--- config.mk ---
export PLATFORM = ihp-sg13g2
export DESIGN_NAME = dll_dllp_generator
export DESIGN_NICKNAME = d
export VERILOG_FILES = /design/src/rtl/dll_dllp_pkg.sv /design/src/rtl/dll_dllp_generator_timer.sv /design/src/rtl/dll_dllp_generator.sv
export SDC_FILE = /design/constraint.sdc
export NUM_CORES = 1
export LEC_CHECK = 0
export BUFFER_PORTS_ARGS = -buffer_cell sg13g2_buf_4
export CORE_MARGIN = 20
export CORE_UTILIZATION = 44
export DETAILED_ROUTE_END_ITERATION = 10
export GPL_TIMING_DRIVEN = 0
export PLACE_DENSITY_LB_ADDON = 0.3
export SLEW_MARGIN = 20
export SYNTH_ARGS = -nofsm -noshare
export SYNTH_HDL_FRONTEND = slang
export SYNTH_SLANG_ARGS = --single-unit
--- constraint.sdc ---
create_clock -name sclk -period 2.1 [get_ports sclk]
set_clock_uncertainty 0.1 [all_clocks]
set_input_delay 0.315 -clock sclk [delete_from_list [all_inputs] [get_ports sclk]]
set_output_delay 0.315 -clock sclk [all_outputs]
set_load 0.005 [all_outputs]
--- src/rtl/dll_dllp_pkg.sv ---
// Shared encodings for the DLLP generator: link states, DLLP type bytes,
// SDP framing token, FSM states and the DLLP CRC-16.
package dll_dllp_pkg;

    typedef enum logic [1:0] {
        DL_INACTIVE = 2'b00,
        DL_INIT     = 2'b01,
        DL_ACTIVE   = 2'b10
    } dlcmsm_e;

    typedef enum logic [1:0] {
        ACKNAK_NONE = 2'b00,
        ACKNAK_ACK  = 2'b01,
        ACKNAK_NAK  = 2'b10
    } acknak_req_e;

    typedef enum logic [7:0] {
        DLLP_ACK     = 8'h00,
        DLLP_NAK     = 8'h10,
        DLLP_UFC_P   = 8'h80,
        DLLP_UFC_NP  = 8'h90,
        DLLP_UFC_CPL = 8'hA0
    } dllp_type_e;

    typedef enum logic [1:0] {
        SENT_NONE = 2'b00,
        SENT_ACK  = 2'b01,
        SENT_NAK  = 2'b10,
        SENT_UFC  = 2'b11
    } dllp_sent_e;

    typedef enum logic [1:0] {
        S_IDLE,
        S_CRC,
        S_SEND
    } state_e;

    localparam logic [7:0]  SDP_BYTE0  = 8'hF0;
    localparam logic [7:0]  SDP_BYTE1  = 8'hAC;
    localparam logic [15:0] CRC16_POLY = 16'h100B;

    // dllp holds byte0 in [7:0] .. byte3 in [31:24]; bit 0 of each byte goes first.
    function automatic logic [15:0] dllp_crc16(input logic [31:0] dllp);
        logic [15:0] c;
        logic [15:0] result;
        logic        fb;
        c = 16'hFFFF;
        for (int unsigned i = 0; i < 32; i++) begin
            fb = c[15] ^ dllp[i];
            c  = {c[14:0], 1'b0} ^ (fb ? CRC16_POLY : 16'h0000);
        end
        c = ~c;
        for (int unsigned i = 0; i < 16; i++) begin
            result[i] = c[15 - i];
        end
        return result;
    endfunction

endpackage

--- src/rtl/dll_dllp_generator_timer.sv ---
// UpdateFC refresh timer: counts while the link is active and pulses expire
// on the last cycle of each period.
module dll_fc_refresh_timer #(
    parameter int unsigned FC_UPDATE_CYCLES = 4096,
    parameter int unsigned FC_TIMER_BITS    = 13
) (
    input  logic sclk,
    input  logic srst,
    input  logic active,
    input  logic clear,
    output logic expire
);

    localparam logic [FC_TIMER_BITS-1:0] LAST = FC_TIMER_BITS'(FC_UPDATE_CYCLES - 1);

    logic [FC_TIMER_BITS-1:0] count;

    assign expire = active && (count == LAST);

    always_ff @(posedge sclk or posedge srst) begin
        if (srst) begin
            count <= '0;
        end else if (!active || clear || count == LAST) begin
            count <= '0;
        end else begin
            count <= count + FC_TIMER_BITS'(1);
        end
    end

endmodule

--- src/rtl/dll_dllp_generator.sv ---
// Ack/Nak/UpdateFC DLLP source: tracks pending DLLPs, frames the chosen one
// with SDP and CRC-16, and offers it to the write-path arbiter.
module dll_dllp_generator
    import dll_dllp_pkg::*;
#(
    parameter int unsigned PIPE_DATA_WIDTH  = 256,
    parameter int unsigned FC_UPDATE_CYCLES = 4096,
    parameter int unsigned FC_TIMER_BITS    = 13
) (
    input  logic                                  sclk,
    input  logic                                  srst,
    input  logic [1:0]                            DLCMSM_i,
    input  logic [1:0]                            acknak_req_i,
    input  logic [11:0]                           acknak_seq_num_i,
    input  logic                                  fc_update_req_i,
    input  logic [7:0]                            fc_p_hdr_i,
    input  logic [7:0]                            fc_np_hdr_i,
    input  logic [7:0]                            fc_cpl_hdr_i,
    input  logic [11:0]                           fc_p_data_i,
    input  logic [11:0]                           fc_np_data_i,
    input  logic [11:0]                           fc_cpl_data_i,
    output logic [7:0][PIPE_DATA_WIDTH/8-1:0]     data_DLLP_o,
    output logic                                  DLLP_valid_o,
    input  logic                                  DLLP_ready_i,
    output logic [1:0]                            dllp_sent_o
);

    localparam int unsigned WORD_W = PIPE_DATA_WIDTH / 8;

    state_e      state;
    logic        ack_pend, nak_pend, fcp_pend, fcnp_pend, fccpl_pend;
    logic [11:0] seq;
    dllp_type_e  sel_type;
    logic [7:0]  sel_hdr;
    logic [11:0] sel_data;

    logic        link_up, req_ack, req_nak, fc_set, expire, timer_clear, sel_ufc;
    logic        pick_valid;
    dllp_type_e  pick_type;
    logic [7:0]  pick_hdr;
    logic [11:0] pick_data;
    logic        sel_nak, sel_ack, sel_fcp, sel_fcnp, sel_fccpl;
    logic [7:0]  b0, b1, b2, b3;
    logic [15:0] crc;
    logic [7:0][WORD_W-1:0] frame;
    logic [1:0]  sent_code;

    assign link_up = (DLCMSM_i == DL_ACTIVE);
    assign req_ack = link_up && (acknak_req_i == ACKNAK_ACK);
    assign req_nak = link_up && (acknak_req_i == ACKNAK_NAK);
    assign fc_set  = fc_update_req_i || expire;
    assign sel_ufc = (sel_type == DLLP_UFC_P) || (sel_type == DLLP_UFC_NP) ||
                     (sel_type == DLLP_UFC_CPL);
    assign timer_clear = (state == S_SEND) && link_up && DLLP_ready_i && sel_ufc;

    dll_fc_refresh_timer #(
        .FC_UPDATE_CYCLES (FC_UPDATE_CYCLES),
        .FC_TIMER_BITS    (FC_TIMER_BITS)
    ) u_timer (
        .sclk   (sclk),
        .srst   (srst),
        .active (link_up),
        .clear  (timer_clear),
        .expire (expire)
    );

    // Priority pick; credits are captured from the inputs at this point.
    always_comb begin
        pick_valid = 1'b0;
        pick_type  = DLLP_ACK;
        pick_hdr   = '0;
        pick_data  = seq;
        if (state == S_IDLE && link_up) begin
            pick_valid = 1'b1;
            if (nak_pend) begin
                pick_type = DLLP_NAK;
            end else if (ack_pend) begin
                pick_type = DLLP_ACK;
            end else if (fcp_pend) begin
                pick_type = DLLP_UFC_P;
                pick_hdr  = fc_p_hdr_i;
                pick_data = fc_p_data_i;
            end else if (fcnp_pend) begin
                pick_type = DLLP_UFC_NP;
                pick_hdr  = fc_np_hdr_i;
                pick_data = fc_np_data_i;
            end else if (fccpl_pend) begin
                pick_type = DLLP_UFC_CPL;
                pick_hdr  = fc_cpl_hdr_i;
                pick_data = fc_cpl_data_i;
            end else begin
                pick_valid = 1'b0;
            end
        end
    end

    assign sel_nak   = pick_valid && (pick_type == DLLP_NAK);
    assign sel_ack   = pick_valid && (pick_type == DLLP_ACK);
    assign sel_fcp   = pick_valid && (pick_type == DLLP_UFC_P);
    assign sel_fcnp  = pick_valid && (pick_type == DLLP_UFC_NP);
    assign sel_fccpl = pick_valid && (pick_type == DLLP_UFC_CPL);

    // Ack/Nak carry hdr=0 and seq in the data field, so one byte layout covers all types.
    always_comb begin
        b0    = sel_type;
        b1    = {2'b00, sel_hdr[7:2]};
        b2    = {sel_hdr[1:0], 2'b00, sel_data[11:8]};
        b3    = sel_data[7:0];
        crc   = dllp_crc16({b3, b2, b1, b0});
        frame = '0;
        frame[0] = WORD_W'({b1, b0, SDP_BYTE1, SDP_BYTE0});
        frame[1] = WORD_W'({crc[7:0], crc[15:8], b3, b2});
    end

    always_comb begin
        unique case (sel_type)
            DLLP_ACK: sent_code = SENT_ACK;
            DLLP_NAK: sent_code = SENT_NAK;
            default:  sent_code = SENT_UFC;
        endcase
    end

    // A request landing on the edge that selects its own type re-arms the flag.
    always_ff @(posedge sclk or posedge srst) begin
        if (srst) begin
            ack_pend   <= 1'b0;
            nak_pend   <= 1'b0;
            fcp_pend   <= 1'b0;
            fcnp_pend  <= 1'b0;
            fccpl_pend <= 1'b0;
            seq        <= '0;
        end else if (!link_up) begin
            ack_pend   <= 1'b0;
            nak_pend   <= 1'b0;
            fcp_pend   <= 1'b0;
            fcnp_pend  <= 1'b0;
            fccpl_pend <= 1'b0;
        end else begin
            nak_pend <= (nak_pend && !sel_nak) || req_nak;
            if (req_nak) begin
                ack_pend <= 1'b0;
            end else if (req_ack) begin
                ack_pend <= !(nak_pend && !sel_nak);
            end else begin
                ack_pend <= ack_pend && !sel_ack;
            end
            if (req_ack || req_nak) begin
                seq <= acknak_seq_num_i;
            end
            fcp_pend   <= (fcp_pend && !sel_fcp) || fc_set;
            fcnp_pend  <= (fcnp_pend && !sel_fcnp) || fc_set;
            fccpl_pend <= (fccpl_pend && !sel_fccpl) || fc_set;
        end
    end

    always_ff @(posedge sclk or posedge srst) begin
        if (srst) begin
            state        <= S_IDLE;
            sel_type     <= DLLP_ACK;
            sel_hdr      <= '0;
            sel_data     <= '0;
            data_DLLP_o  <= '0;
            DLLP_valid_o <= 1'b0;
            dllp_sent_o  <= SENT_NONE;
        end else begin
            dllp_sent_o <= SENT_NONE;
            if (!link_up) begin
                state        <= S_IDLE;
                DLLP_valid_o <= 1'b0;
            end else begin
                unique case (state)
                    S_IDLE: begin
                        if (pick_valid) begin
                            sel_type <= pick_type;
                            sel_hdr  <= pick_hdr;
                            sel_data <= pick_data;
                            state    <= S_CRC;
                        end
                    end
                    S_CRC: begin
                        data_DLLP_o  <= frame;
                        DLLP_valid_o <= 1'b1;
                        state        <= S_SEND;
                    end
                    S_SEND: begin
                        if (DLLP_ready_i) begin
                            DLLP_valid_o <= 1'b0;
                            dllp_sent_o  <= sent_code;
                            state        <= S_IDLE;
                        end
                    end
                    default: state <= S_IDLE;
                endcase
            end
        end
    end

endmodule
Word-level counts from Yosys, hierarchy flattened --
Cells that the tools add are included.
Word-level totals: register bits 115, bits of input ports 80, output and inout bits 259, logic and storage cells 210
Cells by class: $add $sub $neg 1, eq/ne operators 17, mux-type cells 75, bitwise gates (word level) 60, reduce and logical (&&, ||, !) cells 42
Operators by type and width (count):
- 16-bit by 13-bit bitwise XOR with 16-bit output | 31
- 13-bit 2-to-1 mux | 33
- 8-bit 2-to-1 mux | 12
- 12-bit 2-to-1 mux | 6
- 8-bit == test (second input constant) | 6
- 1-bit bitwise XOR | 27
- 1-bit logical AND | 17
- 8-bit by 5-bit == test with 1-bit output (second input constant) | 2
- 8-bit zero test | 2
- 16-bit NOT | 1
- 1-bit 2-to-1 mux | 15
- 12-bit NOT with 15-bit output | 1
- 13-bit by 1-bit adder with 13-bit output (second input constant) | 1
- 13-bit by 12-bit == test with 1-bit output (second input constant) | 1
- 2-bit 2-to-1 mux | 6
- 1-bit logical OR | 10
- 2-bit AND reduction | 4
- 1-bit zero test | 7
- 2-bit == test (second input constant) | 3
- 3-bit inequality test (second input constant) | 2
- 2-bit one-hot mux with 3 select lines | 1
- 2-bit by 1-bit == test with 1-bit output (second input constant) | 2
- 2-bit one-hot mux with 2 select lines | 1
- 3-bit by 1-bit inequality test with 1-bit output (second input constant) | 1
- other kinds (3) | 3

Depth between registers and ports, before layout --
Gate-level depths: netlist (run 1).
depth in word-level cells 92, mapped depth 8, depth with buffers taken out 7

Cells and area by module --
Synthesis (run 1) repeated with hierarchy kept, for this count alone.
Second synthesis, totals: cell total of the unflattened synthesis 731, area total of the unflattened synthesis 10996.1 um^2
By module, submodules not included:
- dll_dllp_generator | times used 1, cells an instance 664, area an instance 9807.7 um^2, sequential area each 4164.0 um^2
- dll_fc_refresh_timer | times used 1, cells an instance 67, area an instance 1188.4 um^2, sequential area each 636.9 um^2

Worst setup path before layout (run 1) --
Ideal clock, no wire load.
path kind register to register, start register sel_hdr[3], end register data_DLLP_o[52] in the netlist's numbering, library setup time 0.122 ns, arrival 1.306 ns, required time 1.878 ns, slack 0.572 ns, cell stages (with the launch flop) 8, path buffers 0, clock period less this slack 1.528 ns, cells stage by stage dfrbpq_1 xor2_1 xnor2_1 xnor2_1 xnor2_1 xnor2_1 xnor2_1 o21ai_1
Between the ends: word-level cells in the longest chain between the ends 35, elaborated cells on any way between the ends 39, classes of those cells mux (8); bitwise (31)
Ends and longest elaborated chain:
- from (decl) | line dll_dllp_generator.sv:34 | logic [7:0] sel_hdr;
- from (signal assigned) | line dll_dllp_generator.sv:175 | sel_hdr <= pick_hdr;
- 1-bit bitwise XOR * | line dll_dllp_pkg.sv:49 | fb = c[15] ^ dllp[i];
- 13-bit 2-to-1 mux * | line dll_dllp_pkg.sv:50 | c = {c[14:0], 1'b0} ^ (fb ? CRC16_POLY : 16'h0000);
- 16-bit by 13-bit bitwise XOR with 16-bit output * (4 in series) | line dll_dllp_pkg.sv:50
- 1-bit bitwise XOR | line dll_dllp_pkg.sv:49
- 13-bit 2-to-1 mux | line dll_dllp_pkg.sv:50
- 16-bit by 13-bit bitwise XOR with 16-bit output * (4 in series) | line dll_dllp_pkg.sv:50
- 1-bit bitwise XOR | line dll_dllp_pkg.sv:49
- 13-bit 2-to-1 mux | line dll_dllp_pkg.sv:50
- [... 5 more ...]
- 16-bit by 13-bit bitwise XOR with 16-bit output * (4 in series) | line dll_dllp_pkg.sv:50
- 1-bit bitwise XOR | line dll_dllp_pkg.sv:49
- 13-bit 2-to-1 mux | line dll_dllp_pkg.sv:50
- 16-bit by 13-bit bitwise XOR with 16-bit output * (4 in series) | line dll_dllp_pkg.sv:50
- 1-bit bitwise XOR | line dll_dllp_pkg.sv:49
- 13-bit 2-to-1 mux | line dll_dllp_pkg.sv:50
- 16-bit by 13-bit bitwise XOR with 16-bit output * (3 in series) | line dll_dllp_pkg.sv:50
- 16-bit NOT * | line dll_dllp_pkg.sv:52 | c = ~c;
- to (signal assigned) | line dll_dllp_generator.sv:181 | data_DLLP_o <= frame;
- to (decl) | line dll_dllp_generator.sv:22 | output logic [7:0][PIPE_DATA_WIDTH/8-1:0] data_DLLP_o,
Mark *: on every way between the ends. The rest lies on a longest branch, timed or not. A chain may end at the register's enable or synchronous reset.

Final worst setup path (run 1) --
start register sel_hdr[3], end register data_DLLP_o[50] in the netlist's numbering
The elaborated chain is that of the path after synthesis.

==> impl_metrics.json, run 1 <==
{
  "violations": "max-fanout violations",
  "wl_metal4_um": 328,
  "drc": 0,
  "tns_ns": 0,
  "layout.nets": 1195,
  "synth_comb_area_leader": "buffers and inverters",
  "metal2Wirelength_um": 15100,
  "post-route-cell-area_mm2": 0.0154,
  "grt_antenna_before_repair": 0,
  "vdd_drop_max_v": 0.00626,
  "num-fill-cells": 1220,
  "worst_pin_slew_ns": 0.304,
  "drt-vias-per-instance": 4.46,
  "grt_max_degree": 17,
  "grt_overflow": 0,
  "die_y_um": 197,
  "drive_gt1_share_pct": 13.8,
  "cts_tree": "done",
  "clockRootBuffer": "buf_8",
  "p_leak_nw": 624,
  "ys_seq_elements": 98,
  "yosys-top-cells-area": "dfrbpq_1 (44%), buf_1 (16%), xnor2_1 (10%), mux2_1 (5.7%), o21ai_1 (3.7%)",
  "cts_setup_buffers": 0,
  "taps": 0,
  "utilization_pct": 64.9,
  "arrival_ns": 1.94,
  "crit_path_start_kind": "register",
  "outcome": "complete, but fails checks",
  "cts.reportedPaths.clkPinSlew_ns": 0.03,
  "combPwrFrac_pct": 37.8,
  "place_inst": 1096,
  "synthToLayoutAreaGrowth_pct": 41.6,
  "power.total_mw": 8.13,
  "p_clk_share_pct": 21.2,
  "period_needed_ns": 1.86,
  "coreArea_mm2": 0.0237,
  "clkLatencyLatePin_ns": 0.29,
  "cts_sinks": 98,
  "slowest_delay_ns": 0.30,
  "report.final.slew_viol_count": 0,
  "synth.avg_cell_area_um2": 15.1,
  "cts_max_level": 4,
  "slew_headroom_pct": 87.9,
  "yosysWarnings": 1,
  "synth_top_area_share_pct": 44.3,
  "yosys.area_share.simple_pct": 6.81,
  "synth_xor_area_share_pct": 13.0,
  "die_w_um": 197,
  "cp.required_ns": 2.18,
  "setup_viol": 0,
  "ys_types": 26,
  "diodes": 0,
  "drv_cap": 0,
  "hold_start": "acknak_seq_num_i[9]",
  "fp-row-count": 40,
  "grt_pass1_wl_um": 41200,
  "post-dp-hpwl_um": 24000,
  "r2r_slack_ns": 0.24,
  "top_layer": "Metal4",
  "rsz0062_at_grt": "no",
  "initial_core_util_pct": 45.8,
  "synth.most_common_cell": "buf_1",
  "synth_common_cells": "buf_1 (241), dfrbpq_1 (98), xnor2_1 (78)",
  "ys_seq_area_share_pct": 44.3,
  "dieArea_mm2": 0.0388,
  "numCtsBuffers": 17,
  "p_per_area_mw_per_mm2": 530,
  "drv_fanout": 1,
  "io_buffers": 129,
  "ant_nets": 0,
  "fin_cells": 1127,
  "synth_area_mm2": 0.0108,
  "max_freq_ghz": 0.537,
  "seqPwrFrac_pct": 40.9,
  "p_sw_mw": 2.22,
  "crit_chain": "xor2_1 > xnor2_1 > xnor2_1 > xnor2_1 > xnor2_1 > xnor2_1 > o21ai_1",
  "slowest_stage": "xnor2_1",
  "hold_buffers": 0,
  "holdPathEnd": "seq[9]",
  "hp-class": "in -> reg",
  "ys.flop_type": "dfrbpq_1",
  "hold_viol": 0,
  "post-route-period-util_pct": 88.7,
  "synthMuxAreaShare_pct": 5.69,
  "hold_depth": 2,
  "ios": 339,
  "cts_resized": 0,
  "path_max_fanout": 5,
  "vias": 5031,
  "gp_congestion": 0.671,
  "rr_worst_depth": 7,
  "r2r-start": "sel_hdr[3]",
  "grt_pass1_vias": 5366,
  "grtUsageTotal_pct": 9.60,
  "clockBufferDepth": 2,
  "dr.pass1.iters": 4,
  "yosysTopAreaCell": "dfrbpq_1",
  "syn-instance-count": 718,
  "critPathCaptureType": "register",
  "p_int_mw": 5.91,
  "synth_compound_gate_area_share_pct": 10.3,
  "critPathMostFrequentCell": "xnor2_1",
  "place_area_mm2": 0.0145,
  "drt-total-wl_um": 27800,
  "p_sw_share_pct": 27.2,
  "wl_per_cell_um": 24.7,
  "drt_iter0_drc": 183,
  "metal3_length_um": 12400,
  "r2r_end": "data_DLLP_o[50]",
  "crit_type": "reg -> reg"
}
[worst max path at each step]
stage	cells after the start	to	startpoint
after detailed placement	7	data_DLLP_o[50]	sel_hdr[3]
after CTS	7	data_DLLP_o[50]	sel_hdr[3]
after global routing	7	data_DLLP_o[50]	sel_hdr[3]
after global placement	2	data_DLLP_o[58]	srst
final	7	data_DLLP_o[50]	sel_hdr[3]
after floorplan	7	data_DLLP_o[52]	sel_hdr[3]
[cell families (layout without fill, tap and decap cells)]
kind of cell	count (synthesis)	count (layout)
AO/OA/AOI/OAI	112	112
XOR/XNOR	97	97
buffers and inverters	286	487
flip-flops	98	98
multiplexers	34	34
other	1	209
AND/OR/NAND/NOR	90	90
[per-layer routing]
layer / up-vias / track usage (%)
Metal5: - / 0
Metal2: 2178 / 23.9
Metal3: 65 / 15.4
Metal1: 2788 / -
Metal4: 0 / 0
[placed cells by master (no fill, tap or decap), drive strengths merged]
master / n
nand2b: 21
o21ai: 44
xnor2: 78
nor2b: 5
mux2: 34
a221oi: 11
and2: 2
a21o: 3
a21oi: 35
dfrbpq: 98
and4: 1
nand4: 1
xor2: 19
buf: 436
a22oi: 19
nand3: 3
nand2: 32
nor3: 4
nand3b: 1
and3: 1
nor2: 19
inv: 51
tielo: 209
[power by group through the flow]
| stage | logic, mW | registers (mW) | clock network (mW) |
|---|---|---|---|
| 2_1_floorplan | 2.17 | 3.30 | 0 |
| 3_3_place_gp | 2.97 | 3.36 | 0 |
| 3_5_place_dp | 3.03 | 3.36 | 0 |
| 4_1_cts | 3.05 | 3.34 | 1.75 |
| 5_1_grt | 3.37 | 3.37 | 1.82 |
| 6_report | 3.08 | 3.33 | 1.73 |
[area by class of cell]
type | instances | area, um2 | area share [%]
plain buffers | 249 | 1950 | 12.7
flip-flops and latches | 98 | 4800 | 31.3
repair buffers | 170 | 2170 | 14.1
clock buffers | 17 | 749 | 4.88
multi-input cells | 333 | 3880 | 25.3
clock inverters | 14 | 76.2 | 0.496
inverters | 37 | 203 | 1.32
tie cells | 209 | 1520 | 9.88
[flip-flops by register name (all words and copies together), names as in the netlist]
| signal | cells |
|---|---|
| u_timer.count | 13 |
| fccpl_pend | 1 |
| state | 2 |
| sel_data | 12 |
| ack_pend | 1 |
| data_DLLP_o | 40 |
| dllp_sent_o | 2 |
| DLLP_valid_o | 1 |
| fcp_pend | 1 |
| b0 | 3 |
| sel_hdr | 8 |
| fcnp_pend | 1 |
| nak_pend | 1 |
| seq | 12 |
[critical path: cells and delay by family, from the launching register on]
kind / cells / cell delay (ns)
XOR/XNOR: 6 / 1.32
flip-flops: 1 / 0.26
AO/OA/AOI/OAI: 1 / 0.07
[metrics by stage]
| step | worst slack, ns | hold slack (ns) |
|---|---|---|
| after detailed placement | 0.275 | 0.179 |
| after global placement | 0.231 | 0.177 |
| after CTS | 0.240 | 0.0949 |
| after global routing | 0.106 | 0.0774 |
| after floorplan | 0.572 | 0.170 |
| final | 0.238 | 0.110 |
(Power assumes the default switching activity.)
==> run 2: changes to the inputs <==
CORE_UTILIZATION = 32   (was 44)
==> impl_metrics.json, run 2 (synthesized netlist as in run 1, its figures left out) <==
{
  "clockBufferDepth": 2,
  "ant_nets": 0,
  "vias": 5003,
  "dr.pass1.iters": 5,
  "hold_start": "DLCMSM_i[1]",
  "r2r_slack_ns": 0.28,
  "layout.nets": 1197,
  "gp_congestion": 0.625,
  "die_y_um": 224,
  "tns_ns": 0,
  "wl_metal4_um": 117,
  "max_freq_ghz": 0.550,
  "violations": "max-fanout violations",
  "reg.largest.list": "data_DLLP_o: 40 flops, u_timer.count: 13 flops",
  "grt_overflow": 0,
  "setup_viol": 0,
  "metal2Wirelength_um": 16200,
  "drt-vias-per-instance": 4.43,
  "grt_max_degree": 17,
  "critPathCaptureType": "register",
  "r2r-start": "sel_hdr[3]",
  "drv_fanout": 1,
  "wl_per_cell_um": 26.6,
  "drv_cap": 0,
  "p_clk_share_pct": 21.3,
  "p_leak_nw": 1180,
  "period_needed_ns": 1.82,
  "final_common_cell": "buf_1",
  "report.final.slew_viol_count": 0,
  "clkLatencyLatePin_ns": 0.30,
  "die_w_um": 224,
  "crit_start": "sel_hdr[3]",
  "ios": 339,
  "cts_sinks": 98,
  "p_sw_mw": 2.24,
  "hp-class": "in -> reg",
  "p_per_area_mw_per_mm2": 531,
  "metal3_length_um": 13700,
  "cts_tree": "done",
  "crit_type": "reg -> reg",
  "drive_gt1_share_pct": 13.7,
  "seqPwrFrac_pct": 40.9,
  "worst_pin_slew_ns": 0.308,
  "taps": 0,
  "outcome": "complete, but fails checks",
  "mostFrequentLayoutCells": "buf_1 (284), tielo (209), buf_4 (129), dfrbpq_1 (98), xnor2_1 (78)",
  "combPwrFrac_pct": 37.8,
  "numCtsBuffers": 17,
  "cp.required_ns": 2.17,
  "p_sw_share_pct": 27.5,
  "vdd_drop_max_v": 0.0156,
  "cts_resized": 0,
  "cts.reportedPaths.clkPinSlew_ns": 0.03,
  "slew_headroom_pct": 87.7,
  "hold_buffers": 0,
  "post-route-cell-area_mm2": 0.0154,
  "clockRootBuffer": "buf_8",
  "coreArea_mm2": 0.0327,
  "largest_reg_flops": 40,
  "rsz0062_at_grt": "no",
  "drt_iter0_drc": 210,
  "grt_pass1_vias": 5438,
  "initial_core_util_pct": 33.2,
  "arrival_ns": 1.89,
  "cts_setup_buffers": 0,
  "top_register": "data_DLLP_o",
  "drt-total-wl_um": 30000,
  "fp-row-count": 47,
  "post-route-period-util_pct": 86.6,
  "path_max_fanout": 5,
  "cts_max_level": 4,
  "p_int_mw": 5.92,
  "place_area_mm2": 0.0145,
  "grt_pass1_wl_um": 43100,
  "synthToLayoutAreaGrowth_pct": 41.7,
  "dieArea_mm2": 0.0502,
  "drc": 0,
  "io_buffers": 129,
  "grt_antenna_before_repair": 0,
  "grtUsageTotal_pct": 7.88,
  "crit_path_start_kind": "register",
  "hold_viol": 0,
  "diodes": 0,
  "post-dp-hpwl_um": 26000
}
-- run 2: cell count changes in the layout (fill, tap and decap cells not counted) --
cell	previous run	this run
buf_1	282	284
-- run 2: critical path: stages, from the launching register on --
cell	delay [ns]
dfrbpq_1	0.25
xor2_1	0.19
xnor2_1	0.28
xnor2_1	0.23
xnor2_1	0.30
xnor2_1	0.16
xnor2_1	0.12
o21ai_1	0.07
-- run 2: final timing paths --
path | end | depth (start not counted)
worst max-delay path | data_DLLP_o[50] | 7
worst min-delay path | DLLP_valid_o | 3
worst min register to register | data_DLLP_o[61] | 2
max in group asynchronous | data_DLLP_o[33] | 5
min in group asynchronous | data_DLLP_o[45] | 4
worst max register to register | data_DLLP_o[50] | 7
-- run 2: power groups by stage --
| stage | clock network (mW) | logic, mW | registers, mW |
|---|---|---|---|
| floorplan | 0 | 2.17 | 3.30 |
| global placement | 0 | 3.02 | 3.37 |
| detailed placement | 0 | 3.07 | 3.37 |
| CTS | 1.76 | 3.08 | 3.35 |
| global route | 1.83 | 3.38 | 3.38 |
| finish | 1.73 | 3.08 | 3.34 |
-- run 2: per-stage QoR --
stage               power [mW]  hold slack [ns]  utilization [%]  setup slack [ns]  std cells
global route              8.58           0.0766             47.1             0.110       1129
floorplan                 5.47            0.170                -             0.572        926
finish                    8.16            0.102             47.1             0.280       1129
CTS                       8.19           0.0885             47.1             0.254       1129
global placement          6.39            0.177             43.6             0.176       1055
detailed placement        6.44            0.179             44.5             0.255       1098
-- run 2: area by class of cell --
class | instances | area [um2]
inverter | 37 | 203
multi-input combinational | 333 | 3880
sequential | 98 | 4800
clock buffer | 17 | 749
clock inverter | 14 | 76.2
buffer | 249 | 1950
tie | 209 | 1520
fill | 1952 | 17300
timing repair buffer | 172 | 2180
-- run 2: per-layer routing --
metal   track usage (%)  part of all wire (%)
Metal5                0                 0.023
Metal4                0                  0.39
Metal3             13.0                    46
Metal2             19.2                    54
==> run 3: changes to the inputs <==
CELL_PAD_IN_SITES_DETAIL_PLACEMENT = 2   (was unset)
CELL_PAD_IN_SITES_GLOBAL_PLACEMENT = 2   (was unset)
CORE_UTILIZATION = 25   (was 32)
==> impl_metrics.json, run 3 (synthesized netlist as in run 1, its figures left out) <==
{
  "outcome": "complete, but fails checks",
  "violations": "max-fanout violations",
  "num-fill-cells": 2977,
  "utilization_pct": 36.2,
  "cts_setup_buffers": 0,
  "cts_max_level": 4,
  "gp_congestion": 0.615,
  "path_max_fanout": 5,
  "drt_iter0_drc": 119,
  "largest_reg_flops": 40,
  "rsz0062_at_grt": "no",
  "max_freq_ghz": 0.538,
  "die_w_um": 248,
  "ant_nets": 0,
  "drt-vias-per-instance": 4.53,
  "grt_antenna_before_repair": 0,
  "cts_resized": 0,
  "fp-row-count": 54,
  "drv_cap": 0,
  "hp-class": "in -> reg",
  "report.final.slew_viol_count": 0,
  "p_per_area_mw_per_mm2": 541,
  "arrival_ns": 1.93,
  "place_inst": 1094,
  "p_leak_nw": 1750,
  "drive_gt1_share_pct": 13.8,
  "slew_headroom_pct": 87.2,
  "whs_ns": 0.0996,
  "fin_cells": 1125,
  "cp.required_ns": 2.17,
  "ios": 339,
  "top_register": "data_DLLP_o",
  "drc": 0,
  "numCtsBuffers": 17,
  "hold_buffers": 0,
  "period_needed_ns": 1.86,
  "clockBufferDepth": 2,
  "rr_worst_depth": 7,
  "mostFrequentLayoutCells": "buf_1 (280), tielo (209), buf_4 (129), dfrbpq_1 (98), xnor2_1 (78)",
  "grt_max_degree": 17,
  "final_common_cell": "buf_1",
  "grtUsageTotal_pct": 7.53,
  "hold_viol": 0,
  "clkLatencyLatePin_ns": 0.30,
  "layout.nets": 1193,
  "drv_fanout": 1,
  "grt_pass1_wl_um": 49900,
  "post-route-period-util_pct": 88.4,
  "place_area_mm2": 0.0145,
  "synthToLayoutAreaGrowth_pct": 41.4,
  "wl_per_cell_um": 31.1,
  "crit_type": "reg -> reg",
  "drt-total-wl_um": 35000,
  "tns_ns": 0,
  "cts.reportedPaths.clkPinSlew_ns": 0.03,
  "hold_depth": 3,
  "io_buffers": 129,
  "diodes": 0,
  "critPathCaptureType": "register",
  "crit_path_start_kind": "register",
  "cts_tree": "done",
  "grt_pass1_vias": 5911,
  "setup_viol": 0,
  "post-route-cell-area_mm2": 0.0153,
  "worst_pin_slew_ns": 0.321,
  "taps": 0,
  "die_y_um": 248,
  "dr.pass1.iters": 4,
  "clockRootBuffer": "buf_8",
  "post-dp-hpwl_um": 30700,
  "reg.largest.list": "data_DLLP_o: 40 flops, u_timer.count: 13 flops",
  "vdd_drop_max_v": 0.0108,
  "cts_sinks": 98,
  "grt_overflow": 0,
  "dieArea_mm2": 0.0616,
  "vias": 5096,
  "initial_core_util_pct": 25.6,
  "coreArea_mm2": 0.0424
}
run 3: final timing paths:
check / start / to / slack (ns)
min in group asynchronous: srst / seq[9] / 0.30
hold / removal: DLCMSM_i[1] / DLLP_valid_o / 0.1
max in group asynchronous: srst / sel_data[3] / 0.89
hold reg to reg: data_DLLP_o[23] / data_DLLP_o[23] / 0.19
setup / recovery: sel_hdr[3] / data_DLLP_o[52] / 0.24
setup reg to reg: sel_hdr[3] / data_DLLP_o[52] / 0.24
run 3: cell type report:
class	count	area [um2]	area share, %
clock inverter	14	76.2	0.497
timing repair buffer	168	2160	14.1
clock buffer	17	749	4.89
sequential	98	4800	31.3
multi-input combinational	333	3880	25.3
tie	209	1520	9.89
buffer	249	1950	12.7
inverter	37	203	1.32
run 3: report_power, final:
part | internal, mW | total, mW | switching (mW)
logic | 1.62 | 3.20 | 1.58
registers | 3.14 | 3.33 | 0.195
clock network | 1.16 | 1.77 | 0.607
run 3: worst max-delay path, cell delays in order (launching register included):
cell      delay (ns)
dfrbpq_1        0.25
xor2_1          0.19
xnor2_1         0.31
xnor2_1         0.23
xnor2_1         0.30
xnor2_1         0.16
xnor2_1         0.09
o21ai_1         0.09
run 3: per-layer routing:
metal,global-route usage [%],wire [um],part of all wire [%],vias up
Metal1,-,-,-,2790
Metal2,18.0,18600,53,2290
Metal3,12.7,16300,47,16
Metal4,0,56,0.16,0
Metal5,0,0,0,-
run 3: through the flow:
stage	total power [mW]	setup WS (ns)
3_3_place_gp	6.49	0.119
2_1_floorplan	5.47	0.572
4_1_cts	8.36	0.237
6_report	8.30	0.243
5_1_grt	8.78	0.120
3_5_place_dp	6.57	0.116
